File: config.mk
export PLATFORM = asap7
export DESIGN_NAME = hash_readback_fsm_flat
export DESIGN_NICKNAME = d
export VERILOG_FILES = /design/src/rtl/hash_readback_if.sv /design/src/rtl/hash_readback_fsm.sv /design/src/flat_wrapper.sv
export SDC_FILE = /design/constraint.sdc
export NUM_CORES = 1
export LEC_CHECK = 0
export BUFFER_PORTS_ARGS = -buffer_cell BUFx2_ASAP7_75t_R
export CORE_MARGIN = 2
export CORE_UTILIZATION = 66
export CORNER = TC
export CTS_CLUSTER_DIAMETER = 25
export CTS_CLUSTER_SIZE = 40
export DETAILED_ROUTE_END_ITERATION = 12
export PLACE_DENSITY = 0.87
export SYNTH_ARGS = -nofsm -noshare
export SYNTH_HDL_FRONTEND = slang
export SYNTH_SLANG_ARGS = --single-unit
File: constraint.sdc
# times in ps, capacitances in fF
create_clock -name clk -period 525 [get_ports clk]
set_clock_uncertainty 15 [all_clocks]
set_input_delay 78.75 -clock clk [delete_from_list [all_inputs] [get_ports clk]]
set_output_delay 78.75 -clock clk [all_outputs]
set_load 3 [all_outputs]
File: src/rtl/hash_readback_if.sv
// Digest-in / byte-out bundle between hasher, readback FSM and I2C target.
interface hash_readback_if #(
  parameter int DEPTH = 4
);
  localparam int AW = $clog2(DEPTH + 1) + 1;

  logic          hash_valid;
  logic [31:0]   hash_data;
  logic          hash_ready;
  logic          tx_byte_req;
  logic          xfer_abort;
  logic [7:0]    tx_byte;
  logic          tx_byte_vld;
  logic          underflow;
  logic [AW-1:0] words_avail;

  modport slave (
    input  hash_valid, hash_data,
    input  tx_byte_req, xfer_abort,
    output hash_ready, tx_byte,
    output tx_byte_vld, underflow,
    output words_avail
  );

  modport master (
    output hash_valid, hash_data,
    output tx_byte_req, xfer_abort,
    input  hash_ready, tx_byte,
    input  tx_byte_vld, underflow,
    input  words_avail
  );
endinterface

File: src/rtl/hash_readback_fsm.sv
// Buffers FNV-1a digests and serves them byte-wise
// to the I2C target transmit path.
module hash_readback_fsm #(
  parameter int       DEPTH      = 4,
  parameter bit       MSB_FIRST  = 1'b1,
  parameter bit [7:0] EMPTY_BYTE = 8'hFF
) (
  input logic            clk,
  input logic            reset,
  hash_readback_if.slave bus
);
  localparam int PW   = $clog2(DEPTH);
  localparam int CNTW = $clog2(DEPTH + 1);
  localparam int AW   = CNTW + 1;

  typedef enum logic {
    IDLE,
    LOADED
  } state_e;

  state_e          state_q, state_d;
  logic [1:0]      idx_q, idx_d;
  logic [31:0]     word_q, word_d;
  logic [31:0]     mem_q [DEPTH];
  logic [PW-1:0]   wptr_q, rptr_q;
  logic [CNTW-1:0] count_q;
  logic [7:0]      tx_byte_q;
  logic            vld_q, uf_q;

  logic            push, pop, serve, uf_d;
  logic            full, nonempty, req;
  logic [7:0]      serve_byte;
  logic [31:0]     head;

  function automatic logic [7:0] sel(
    input logic [31:0] w,
    input logic [1:0]  i
  );
    logic [1:0] k;
    k = MSB_FIRST ? (2'd3 - i) : i;
    case (k)
      2'd0:    return w[7:0];
      2'd1:    return w[15:8];
      2'd2:    return w[23:16];
      default: return w[31:24];
    endcase
  endfunction

  assign full     = (count_q == CNTW'(DEPTH));
  assign nonempty = (count_q != '0);
  assign head     = mem_q[rptr_q];
  // a full FIFO refuses the push even if it pops
  assign push     = bus.hash_valid & ~full;
  // abort takes priority over a same-cycle read
  assign req      = bus.tx_byte_req & ~bus.xfer_abort;

  always_comb begin
    state_d    = state_q;
    idx_d      = idx_q;
    word_d     = word_q;
    pop        = 1'b0;
    serve      = 1'b0;
    uf_d       = 1'b0;
    serve_byte = 8'h00;
    case (state_q)
      IDLE: begin
        if (req) begin
          serve = 1'b1;
          if (nonempty) begin
            pop        = 1'b1;
            word_d     = head;
            serve_byte = sel(head, 2'd0);
            idx_d      = 2'd1;
            state_d    = LOADED;
          end else begin
            serve_byte = EMPTY_BYTE;
            uf_d       = 1'b1;
          end
        end else if (nonempty) begin
          pop     = 1'b1;
          word_d  = head;
          idx_d   = 2'd0;
          state_d = LOADED;
        end
      end
      LOADED: begin
        if (bus.xfer_abort) begin
          idx_d = 2'd0;
        end else if (bus.tx_byte_req) begin
          serve      = 1'b1;
          serve_byte = sel(word_q, idx_q);
          if (idx_q == 2'd3) begin
            idx_d = 2'd0;
            if (nonempty) begin
              pop    = 1'b1;
              word_d = head;
            end else begin
              state_d = IDLE;
            end
          end else begin
            idx_d = idx_q + 2'd1;
          end
        end
      end
      default: state_d = IDLE;
    endcase
  end

  always_ff @(posedge clk) begin
    if (reset) begin
      state_q   <= IDLE;
      idx_q     <= 2'd0;
      word_q    <= 32'h0;
      wptr_q    <= '0;
      rptr_q    <= '0;
      count_q   <= '0;
      tx_byte_q <= 8'h00;
      vld_q     <= 1'b0;
      uf_q      <= 1'b0;
    end else begin
      state_q <= state_d;
      idx_q   <= idx_d;
      word_q  <= word_d;
      vld_q   <= serve;
      uf_q    <= uf_d;
      if (serve)
        tx_byte_q <= serve_byte;
      if (push)
        wptr_q <= wptr_q + PW'(1);
      if (pop)
        rptr_q <= rptr_q + PW'(1);
      case ({push, pop})
        2'b10:   count_q <= count_q + CNTW'(1);
        2'b01:   count_q <= count_q - CNTW'(1);
        default: count_q <= count_q;
      endcase
    end
  end

  always_ff @(posedge clk) begin
    if (push)
      mem_q[wptr_q] <= bus.hash_data;
  end

  // reset masks outputs at once, cancelling a pending response
  assign bus.hash_ready  = ~reset & ~full;
  assign bus.tx_byte     = reset ? 8'h00 : tx_byte_q;
  assign bus.tx_byte_vld = ~reset & vld_q;
  assign bus.underflow   = ~reset & uf_q;
  assign bus.words_avail = reset ? '0 :
    AW'(count_q) + AW'(state_q == LOADED);
endmodule

File: src/flat_wrapper.sv
// flat-port wrapper written by rule: the top's interface ports become plain ports
module hash_readback_fsm_flat 
#(
  parameter int       DEPTH      = 4,
  parameter bit       MSB_FIRST  = 1'b1,
  parameter bit [7:0] EMPTY_BYTE = 8'hFF
)
  (clk, reset, bus_hash_valid, bus_hash_data, bus_tx_byte_req, bus_xfer_abort, bus_hash_ready, bus_tx_byte, bus_tx_byte_vld, bus_underflow, bus_words_avail);
  hash_readback_if #(.DEPTH(DEPTH)) bus_i ();
  input logic clk;
  input logic reset;
  input wire logic [$bits(bus_i.hash_valid)-1:0] bus_hash_valid;
  input wire logic [$bits(bus_i.hash_data)-1:0] bus_hash_data;
  input wire logic [$bits(bus_i.tx_byte_req)-1:0] bus_tx_byte_req;
  input wire logic [$bits(bus_i.xfer_abort)-1:0] bus_xfer_abort;
  output wire logic [$bits(bus_i.hash_ready)-1:0] bus_hash_ready;
  output wire logic [$bits(bus_i.tx_byte)-1:0] bus_tx_byte;
  output wire logic [$bits(bus_i.tx_byte_vld)-1:0] bus_tx_byte_vld;
  output wire logic [$bits(bus_i.underflow)-1:0] bus_underflow;
  output wire logic [$bits(bus_i.words_avail)-1:0] bus_words_avail;
  assign bus_i.hash_valid = bus_hash_valid;
  assign bus_i.hash_data = bus_hash_data;
  assign bus_i.tx_byte_req = bus_tx_byte_req;
  assign bus_i.xfer_abort = bus_xfer_abort;
  assign bus_hash_ready = bus_i.hash_ready;
  assign bus_tx_byte = bus_i.tx_byte;
  assign bus_tx_byte_vld = bus_i.tx_byte_vld;
  assign bus_underflow = bus_i.underflow;
  assign bus_words_avail = bus_i.words_avail;
  hash_readback_fsm #(.DEPTH(DEPTH), .MSB_FIRST(MSB_FIRST), .EMPTY_BYTE(EMPTY_BYTE)) u_core (.clk(clk), .reset(reset), .bus(bus_i));
endmodule
======== Yosys cells after proc, flatten, opt, wreduce, memory -nomap -nowiden ========
Memories as Yosys holds them, arrays and structs flattened. A register that Yosys moved wholly into a read port is not among the register bits.
Cells that the tools add are included.
operators by class
  add/sub/neg operators ................... 7
  equality and inequality tests ........... 11
  muxes and demuxes ....................... 39
  bitwise gates (word level) .............. 10
  reductions and logical operators ........ 6
operators with widths
  kind                                                 number
  two-way mux 32 bit                                   4
  case mux 32 bit (2 select lines)                     1
  two-way mux 8 bit                                    5
  case mux 8 bit (3 select lines)                      1
  two-way mux 2 bit                                    8
  case mux 8 bit (2 select lines)                      1
  two-way mux 1 bit                                    13
  adder 2 x 1 -> 2 bit, second input constant          3
  equality test 2 bit, second input constant           3
  inequality test 2 bit, second input constant         3
  case mux 1 bit (2 select lines)                      3
  case mux 3 bit (2 select lines)                      1
  bitwise AND 1 bit                                    5
  NOT 1 bit                                            5
  adder 3 x 1 -> 4 bit                                 1
  equality test 2 x 1 -> 1 bit, second input constant  2
  two-way mux 4 bit                                    1
  case mux 2 bit (2 select lines)                      1
  adder 3 x 1 -> 3 bit, second input constant          1
  equality test 3 bit, second input constant           1
  inequality test 3 bit, second input constant         1
  AND reduction 3 bit                                  1
  nonzero test 3 bit                                   1
  OR reduction 3 bit                                   1
  6 further kinds                                      6
word-level totals
  register bits after elaboration ......... 52
  RAM bits ................................ 128
  input bits .............................. 37
  memories kept ........................... 1
memory list
  memory        depth  width  read ports  clocked after memory_dff  wr ports  line                     text
  u_core.mem_q  4      32     1           1                         1         hash_readback_fsm.sv:24  logic [31:0] mem_q [DEPTH];

======== Logic depth before layout (Yosys ltp) ========
Gate-level depths: netlist (run 1).
  depth after elaboration ................. 8
  gate-level depth with buffers ........... 7
  gate-level depth less buffers ........... 4

======== Worst setup path after synthesis (run 1) ========
No wires, ideal clock.
  path type ............................... input-to-output
  start ................................... input reset
  end ..................................... output bus_words_avail[1]
  data arrival time ....................... 223.9 ps
  required time ........................... 431.2 ps
  slack ................................... 207.4 ps
  stages on the path ...................... 5
  buffers on the path ..................... 3
  cells stage by stage .................... BUFx2 INVx1 BUFx2 BUFx2 AND3x1
between the ends
  longest elaborated chain between the ends .. 1
ends and longest elaborated chain
  item               line                      text
  from (decl)        flat_wrapper.sv:11        input logic reset;
  two-way mux 4 bit  hash_readback_fsm.sv:150  assign bus.words_avail = reset ? '0 :
  to (decl)          flat_wrapper.sv:20        output wire logic [$bits(bus_i.words_avail)-1:0] bus_words_avail;
No other way between the ends.

======== Final worst setup path (run 1) ========
  start ................................... register u_core.count_q[0]
  end ..................................... output bus_words_avail[2]
between the ends
  longest elaborated chain between the ends .. 2
ends and longest elaborated chain
  item                    line                      text
  from (decl)             hash_readback_fsm.sv:26   logic [CNTW-1:0] count_q;
  from (signal assigned)  hash_readback_fsm.sv:133  2'b10: count_q <= count_q + CNTW'(1);
  from (signal assigned)  hash_readback_fsm.sv:134  2'b01: count_q <= count_q - CNTW'(1);
  from (signal assigned)  hash_readback_fsm.sv:135  default: count_q <= count_q;
  adder 3 x 1 -> 4 bit    hash_readback_fsm.sv:151  AW'(count_q) + AW'(state_q == LOADED);
  two-way mux 4 bit       hash_readback_fsm.sv:150
No other way between the ends.

==> results.cfg, run 1 <==
[cts]
htree_levels = 4
postCtsSetupRepairBufs = 0
cts_tree = built
clk_latency_ps = 86
cts.sinks = 182
numCtsBuffers = 17
clkSlewWorstSetupHoldPaths_ps = 16
cts-root-buf = BUFx4
clockBufferDepth = 2

[routing]
num_vias = 8862
viasPerCell = 8.11
drtAntennaViolNets = 0
wl_per_cell_um = 2.22
drc_errors = 0
wirelength_mm = 2.42
first_iter_violations = 286
drtPass1Iterations = 6
wl_m3_mm = 1.22
wl_m2_um = 862
wl_m4_um = 283

[synth]
ys_ff_latch = 182
synth_compound_area_frac = 0.294
synth_fa_ha_area_frac = 0
syn_area_um2 = 124
synth_xor_area_frac = 0.00258
yosys.area_share.simple = 0.178
seq_area_frac_synth = 0.426
ys.warnings.count = 1
synth_area_per_cell_um2 = 0.127
synth_comb_area_leader = compound AO/OA/AOI/OAI gates
netlist_instances = 979
synth_nets = 1016
synth.distinct_cells = 31

[global_routing]
grt_use_m2 = 0.209
m4_usage = 0.0300
busiest_layer = M2
grt_pass1_wl_mm = 3.88
grt.m3_usage = 0.187
grt_overflow = 0
grt_usage = 0.0921
grt_max_degree = 66
grt_pass1_vias = 7747

[worst_setup_path]
worst_ep_required_time_ps = 431
r2r_start = u_core.count_q[0]$_SDFFE_PP0P_
reg2reg_setup_slack_ps = 130
slowest_delay_ps = 92
r2r_end = u_core.mem_q[2][24]$_DFFE_PP_
r2r_cells = 5
critPathLaunchType = flip-flop
path_cells = OR3x1 -> XNOR2x2 -> AND2x2 -> BUFx2
worstSetupPathType = flip-flop to output port
cp_slowest_cell = DFFHQNx1
cp_max_fo = 13
critPathArrivalTime_ps = 306
endpoint_kind = output port

[place]
dpl_cell_area_um2 = 125
dpl.cell_count = 1052
hpwlAfterDp_mm = 1.59
port_buffers = 51
gp_congestion = 0.580

[die]
start_util = 0.675
die_area_um2 = 314
dieHeight_um = 17.7
core-area_um2 = 184
rows = 50
io_pins = 52
die_w_um = 17.7

[sta]
rsz0062_at_grt = false
slew_headroom = 0.190
slew_violations = 0
fmax_ghz = 2.50
period_share = 0.761
fin_setup_tns_ps = 0
finalHoldViolations = 0
finalSetupViolCount = 0
tightest_slew_ps = 259
finalCriticalPeriod_ps = 400

[final_layout]
mostFrequentLayoutCell = DFFHQNx1
multi_input_area_um2 = 59.0
final_cells = 1093
post_route_cells_drive_above_1_share = 0.255
seq_area_um2 = 53.1
num-fill-cells = 953
final_cell_mix = 180 x DFFHQNx1, 147 x AO21x1, 115 x INVx1, 110 x OA211x2, 77 x NAND2x1
area_delta_synth_final_pct = 5.74
final_nets = 1019
fin_area_um2 = 132
n_antenna_cell = 0

[hold_path]
min_path_type = primary input to flip-flop
hold_start = bus_hash_data[24]
holdPathStages = 2
min_to = u_core.mem_q[1][24]$_DFFE_PP_

[power]
ir_drop_mv = 2.90
p_sw_frac = 0.269
p_comb_frac = 0.225
p_switching_mw = 0.335
leakage_nw = 112
p_clk_frac = 0.289
internal_power_mw = 0.910
power_frac_seq = 0.486
power.density_nw_per_um2 = 9460

[run_status]
status = finished clean

[job]
maxCapViolations = 0
## timing repair
item / in CTS / in global routing
hold buffers: 1 / 10
gates resized for setup: 0 / 0
endpoints found under the hold margin: 1 / 17
## worst max path at each step
stage	start	to	slack [ps]
5_1_grt	u_core.count_q[0]$_SDFFE_PP0P_	bus_words_avail[2]	115
3_5_place_dp	flip-flop	u_core.tx_byte_q[6]$_SDFFE_PP0P_	154
6_report	u_core.count_q[0]$_SDFFE_PP0P_	bus_words_avail[2]	125
3_3_place_gp	flip-flop	u_core.tx_byte_q[6]$_SDFFE_PP0P_	157
2_1_floorplan	reset	bus_words_avail[1]	207
4_1_cts	u_core.count_q[0]$_SDFFE_PP0P_	bus_words_avail[2]	124
## layout make-up
type,count,share of cell area
multi-input combinational,589,0.448
sequential,182,0.404
timing repair buffer,75,0.0443
clock buffer,27,0.0407
inverter,117,0.0391
tap,100,0.0222
clock inverter,3,0.00210
## Yosys cell counts (all sizes together)
library cell / count / share of area
AO222: 7 / 0.0098
BUF: 91 / 0.059
AO21: 147 / 0.10
DFFHQN: 182 / 0.43
AND3: 73 / 0.051
AOI211: 1 / 0.0014
AND4: 3 / 0.0025
AOI21: 66 / 0.062
XNOR2: 1 / 0.0013
OA221: 1 / 0.0019
OR4: 37 / 0.030
NAND2: 78 / 0.055
OA211: 110 / 0.10
OR5: 1 / 0.00094
OAI22: 1 / 0.0012
XOR2: 1 / 0.0013
AO31: 1 / 0.0019
OR2: 4 / 0.0028
AND2: 9 / 0.0063
INV: 117 / 0.041
OR3: 13 / 0.0091
AND5: 3 / 0.0028
OA21: 7 / 0.0057
NOR2: 23 / 0.016
OA31: 2 / 0.0035
## metrics by stage
step | util | setup WS [ps] | hold slack [ps] | power [mW]
finish | 0.714 | 125 | 3.79 | 1.25
global route | 0.714 | 115 | 0.0494 | 1.27
CTS | 0.710 | 124 | 0.385 | 1.24
detailed placement | 0.679 | 154 | 49.9 | 0.894
global placement | 0.679 | 157 | 49.8 | 0.890
floorplan | - | 207 | 48.6 | 0.865
## power by group through the flow
stage / clock network (mW) / logic [mW] / registers (mW)
detailed placement: 0 / 0.275 / 0.619
global route: 0.371 / 0.294 / 0.609
global placement: 0 / 0.272 / 0.618
CTS: 0.360 / 0.277 / 0.606
floorplan: 0 / 0.254 / 0.610
finish: 0.360 / 0.280 / 0.605
## routing by layer
layer | vias to the layer above | part of all wire
M1 | 3403 | -
M2 | 4753 | 0.36
M3 | 645 | 0.50
M4 | 59 | 0.12
M5 | 2 | 0.023
M6 | 0 | 0.0012
M7 | - | 0
## kinds of logic (layout without fill, tap and decap cells)
logic type,after synthesis,count (layout)
XOR/XNOR,2,2
flip-flops,182,182
AND/OR/NAND/NOR,244,244
AO/OA/AOI/OAI,343,343
buffers and inverters,208,222
## worst max-delay path: cells and delay by family, from the launching register on
kind	cells	cell delay [ps]
xor gates and xnor gates	1	32
buffers and inverters	1	23
DFF	1	92
and+or+nand+nor	2	72
## sequential cells by signal (all words and copies together), names as in the netlist, named ones only
| register | cells |
|---|---|
| u_core.mem_q | 128 |
| u_core.idx_q | 2 |
| u_core.state_q | 1 |
| u_core.word_q | 32 |
| u_core.count_q | 3 |
| u_core.rptr_q | 2 |
| u_core.wptr_q | 2 |
| u_core.tx_byte_q | 8 |
| u_core.uf_q | 1 |
| u_core.vld_q | 1 |
(Power assumes the default switching activity.)
==> inputs of run 2 (changes only) <==
--- a/config.mk
+++ b/config.mk
@@ -7,12 +7,12 @@
 export LEC_CHECK = 0
 export BUFFER_PORTS_ARGS = -buffer_cell BUFx2_ASAP7_75t_R
 export CORE_MARGIN = 2
-export CORE_UTILIZATION = 66
+export CORE_UTILIZATION = 61
 export CORNER = TC
 export CTS_CLUSTER_DIAMETER = 25
 export CTS_CLUSTER_SIZE = 40
 export DETAILED_ROUTE_END_ITERATION = 12
-export PLACE_DENSITY = 0.87
+export PLACE_DENSITY = 0.82
 export SYNTH_ARGS = -nofsm -noshare
 export SYNTH_HDL_FRONTEND = slang
 export SYNTH_SLANG_ARGS = --single-unit
==> constraint.sdc (replaced) <==
# times in ps, capacitances in fF
create_clock -name clk -period 420 [get_ports clk]
set_clock_uncertainty 15 [all_clocks]
set_input_delay 63 -clock clk [delete_from_list [all_inputs] [get_ports clk]]
set_output_delay 63 -clock clk [all_outputs]
set_load 3 [all_outputs]
==> results.cfg, run 2 (same netlist as run 1, synthesis figures left out) <==
[sta]
fmax_ghz = 2.57
finalCriticalPeriod_ps = 390
rsz0062_at_grt = false
hold_slack_ps = 4.68
finalHoldViolations = 0
fin_setup_tns_ps = 0
finalSetupViolCount = 0
period_share = 0.928
tightest_slew_ps = 330
slew_headroom = -0.0310
slew_violations = 26

[power]
ir_drop_mv = 4.06
power_mw = 1.58
leakage_nw = 116
power.density_nw_per_um2 = 11700

[cts]
clkSlewWorstSetupHoldPaths_ps = 18
htree_levels = 4
ctsHoldBuffers = 34
postCtsSetupRepairBufs = 0
cts_tree = built
numCtsBuffers = 17
cts-root-buf = BUFx4
clk_latency_ps = 86
clockBufferDepth = 2
post_cts_resized = 0
cts.sinks = 182

[routing]
first_iter_violations = 248
drtAntennaViolNets = 0
viasPerCell = 7.87
drc_errors = 0
num_vias = 8892
drtPass1Iterations = 5
wl_per_cell_um = 2.26
wirelength_mm = 2.56

[final_layout]
mostFrequentLayoutCell = DFFHQNx1
final_cell_mix = 180 x DFFHQNx1, 147 x AO21x1, 115 x INVx1, 110 x OA211x2, 88 x BUFx2
num-fill-cells = 988
n_antenna_cell = 0
largest_reg_flops = 128
top_register = u_core.mem_q
area_delta_synth_final_pct = 8.07
post_route_cells_drive_above_1_share = 0.279
final_cells = 1130
reg.largest.list = u_core.mem_q x128, u_core.word_q x32, u_core.tx_byte_q x8
final_nets = 1050

[worst_setup_path]
cpMostUsedCell = OA211x2
r2r_end = u_core.word_q[19]$_SDFFE_PP0P_
endpoint_kind = flip-flop
critPathArrivalTime_ps = 452
r2r_cells = 4
cp_max_fo = 128
path_cells = BUFx10 -> OA211x2 -> OR4x1 -> OA211x2
worst_ep_required_time_ps = 482
slowest_delay_ps = 88
worstSetupPathType = flip-flop to flip-flop
cp_slowest_cell = OA211x2
reg2reg_setup_slack_ps = 30
critPathLaunchType = flip-flop

[die]
die_w_um = 18.3
dieHeight_um = 18.3
core-area_um2 = 199
die_area_um2 = 334
io_pins = 52
rows = 52
start_util = 0.624

[job]
maxCapViolations = 0

[global_routing]
grt_usage = 0.0908
grt_overflow = 0
grt_pass1_wl_mm = 4.06
grt_pass1_vias = 8020
grt_max_degree = 129

[run_status]
status = finished with violations
violations = max-slew violations

[place]
port_buffers = 51
hpwlAfterDp_mm = 1.59
gp_congestion = 0.573
dpl.cell_count = 1063

[hold_path]
hold_start = bus_hash_data[29]
holdPathStages = 3
min_path_type = primary input to flip-flop
min_to = u_core.mem_q[1][29]$_DFFE_PP_
-- run 2: changes by cell type in the layout (fill, tap and decap cells not counted) --
cell and delta:
BUFx4f +3, INVx6 +2, BUFx3 +6, BUFx10 -2
BUFx2 +22, INVx5 -1, INVx3 +2, BUFx24 +1
-- run 2: how the worst max path moves through the flow --
stage,from,slack [ps],end,cells after the start
after floorplan,reset,134,bus_words_avail[1],5
after global placement,flip-flop,91,u_core.tx_byte_q[6]$_SDFFE_PP0P_,4
after detailed placement,reset,88,u_core.tx_byte_q[0]$_SDFFE_PP0P_,5
after CTS,u_core.count_q[0]$_SDFFE_PP0P_,42,bus_words_avail[2],5
after global routing,u_core.count_q[0]$_SDFFE_PP0P_,34,bus_words_avail[2],5
final,flip-flop,30,u_core.word_q[19]$_SDFFE_PP0P_,4
-- run 2: worst max-delay path: cells and delay by family, from the launching register on --
| family | cells | cell delay, ps |
|---|---|---|
| AO/OA/AOI/OAI | 2 | 125 |
| buffers and inverters | 1 | 35 |
| flip-flops | 1 | 69 |
| AND/OR/NAND/NOR | 1 | 39 |
-- run 2: cell type report --
cell class,count,area [µm²],area share
Timing Repair Buffer,106,8.31,0.0618
Clock buffer,26,5.38,0.0400
Inverter,117,5.15,0.0383
Clock inverter,6,0.554,0.00412
Sequential cell,182,53.1,0.395
Tap cell,104,3.03,0.0225
Multi-Input combinational cell,589,59.0,0.438
-- run 2: metrics by stage --
stage | setup WS [ps] | util | cell area, µm²
6_report | 30.3 | 0.675 | 135
2_1_floorplan | 134 | - | 124
3_5_place_dp | 88.1 | 0.632 | 126
5_1_grt | 34.5 | 0.675 | 135
4_1_cts | 42.0 | 0.674 | 134
3_3_place_gp | 91.2 | 0.632 | 126
-- run 2: where the power goes --
part / switching (mW) / internal [mW]
Clock: 0.193 / 0.272
Combinational: 0.176 / 0.185
Sequential: 0.0601 / 0.692
Total: 0.429 / 1.15
-- run 2: per-layer routing --
metal	vias up	track usage	wire length (µm)
M7	-	0	0
M6	0	0	0
M5	0	0.0234	68
M4	65	0.0208	276
M3	579	0.186	1260
M2	4781	0.210	952
M1	3467	-	-
==> inputs of run 3 (changes only) <==
--- a/config.mk
+++ b/config.mk
@@ -6,6 +6,7 @@
 export NUM_CORES = 1
 export LEC_CHECK = 0
 export BUFFER_PORTS_ARGS = -buffer_cell BUFx2_ASAP7_75t_R
+export CORE_ASPECT_RATIO = 1.25
 export CORE_MARGIN = 2
 export CORE_UTILIZATION = 61
 export CORNER = TC
==> results.cfg, run 3 (same netlist as run 1, synthesis figures left out) <==
[run_status]
status = finished clean

[cts]
htree_levels = 4
postCtsSetupRepairBufs = 0
clk_latency_ps = 87
clockBufferDepth = 2
post_cts_resized = 0
cts_tree = built
numCtsBuffers = 17
clkSlewWorstSetupHoldPaths_ps = 18
cts.sinks = 182
ctsHoldBuffers = 33
cts-root-buf = BUFx4

[power]
leakage_nw = 114
power.density_nw_per_um2 = 11300
ir_drop_mv = 3.66
power_mw = 1.52

[worst_setup_path]
critPathLaunchType = flip-flop
path_cells = INVx1 -> XNOR2x2 -> AND2x2 -> BUFx2
cp_slowest_cell = DFFHQNx1
critPathArrivalTime_ps = 298
endpoint_kind = output port
worstSetupPathType = flip-flop to output port
reg2reg_setup_slack_ps = 67
cp_max_fo = 11
slowest_delay_ps = 83
worst_ep_required_time_ps = 342

[place]
hpwlAfterDp_mm = 1.55
gp_congestion = 0.566
port_buffers = 51
dpl.cell_count = 1076
place_ws_ps = 94.3

[global_routing]
grt_usage = 0.0888
grt_overflow = 0
grt_pass1_vias = 7752
grt_max_degree = 67
grt_pass1_wl_mm = 3.93

[routing]
viasPerCell = 7.69
first_iter_violations = 206
drc_errors = 0
drtAntennaViolNets = 0
num_vias = 8796
wirelength_mm = 2.48
wl_per_cell_um = 2.17
drtPass1Iterations = 4

[final_layout]
top_register = u_core.mem_q
n_antenna_cell = 0
reg.largest.list = u_core.mem_q x128, u_core.word_q x32, u_core.tx_byte_q x8
final_cells = 1144
final_cell_mix = 180 x DFFHQNx1, 147 x AO21x1, 115 x INVx1, 110 x OA211x2, 92 x BUFx2
post_route_cells_drive_above_1_share = 0.280
largest_reg_flops = 128
final_nets = 1052
area_delta_synth_final_pct = 7.78
mostFrequentLayoutCell = DFFHQNx1

[die]
die_area_um2 = 335
die_w_um = 16.8
rows = 58
dieHeight_um = 20.0
start_util = 0.626
io_pins = 52
core-area_um2 = 199

[sta]
slew_violations = 0
fmax_ghz = 2.66
rsz0062_at_grt = false
fin_setup_tns_ps = 0
finalCriticalPeriod_ps = 376
finalSetupViolCount = 0
period_share = 0.895
finalHoldViolations = 0
tightest_slew_ps = 155
setup_slack_ps = 44.3
slew_headroom = 0.516

[hold_path]
min_path_type = primary input to flip-flop

[job]
maxCapViolations = 0
==> run 3: cell types whose count changed in the layout (fill, tap and decap cells not counted) <==
cell	change
BUFx10	-2
BUFx2	+4
BUFx24	-2
BUFx4f	+1
BUFx6f	+2
INVx5	+1
INVx6	-2
==> run 3: worst max-delay path: cells and delay by family, from the launching register on <==
kind / cells / cell delay (ps)
DFF: 1 / 83
buffers and inverters: 2 / 66
xor gates and xnor gates: 1 / 43
and+or+nand+nor: 1 / 19
==> run 3: cell type report <==
class | instances | area, µm²
well taps | 116 | 3.38
clock inverters | 5 | 0.423
clock buffers | 27 | 4.64
inverters | 117 | 5.15
flip-flops and latches | 182 | 53.1
fillers | 969 | 64.6
multi-input cells | 589 | 59.0
repair buffers | 108 | 8.47
==> run 3: per-layer routing <==
| metal | global-route usage | wire length, µm | up-vias |
|---|---|---|---|
| M1 | - | - | 3471 |
| M2 | 0.199 | 889 | 4740 |
| M3 | 0.186 | 1270 | 539 |
| M4 | 0.0234 | 266 | 46 |
| M5 | 0.0211 | 59 | 0 |
| M6 | 0 | 0 | 0 |
| M7 | 0 | 0 | - |
==> run 3: worst paths after layout <==
check | cells after the start | from | endpoint
setup / recovery | 4 | u_core.count_q[2]$_SDFFE_PP0P_ | bus_words_avail[2]
hold / removal | 3 | bus_hash_data[21] | u_core.mem_q[0][21]$_DFFE_PP_
hold reg to reg | 2 | u_core.mem_q[3][19]$_DFFE_PP_ | u_core.mem_q[3][19]$_DFFE_PP_
setup reg to reg | 4 | flip-flop | u_core.word_q[23]$_SDFFE_PP0P_
==> run 3: where the power goes <==
group	total (mW)	leakage, nW	switching (mW)	internal [mW]
clock	0.409	7.12	0.185	0.224
combinational	0.358	65.6	0.173	0.185
sequential	0.752	41.6	0.0605	0.692
==> run 3: per-stage QoR <==
stage | utilization | cell area (µm²) | hold slack [ps]
6_report | 0.675 | 134 | 3.40
5_1_grt | 0.675 | 134 | 0.0719
4_1_cts | 0.674 | 134 | 0.866
3_5_place_dp | 0.636 | 126 | 50.1
3_3_place_gp | 0.636 | 126 | 49.8
2_1_floorplan | - | 124 | 48.6
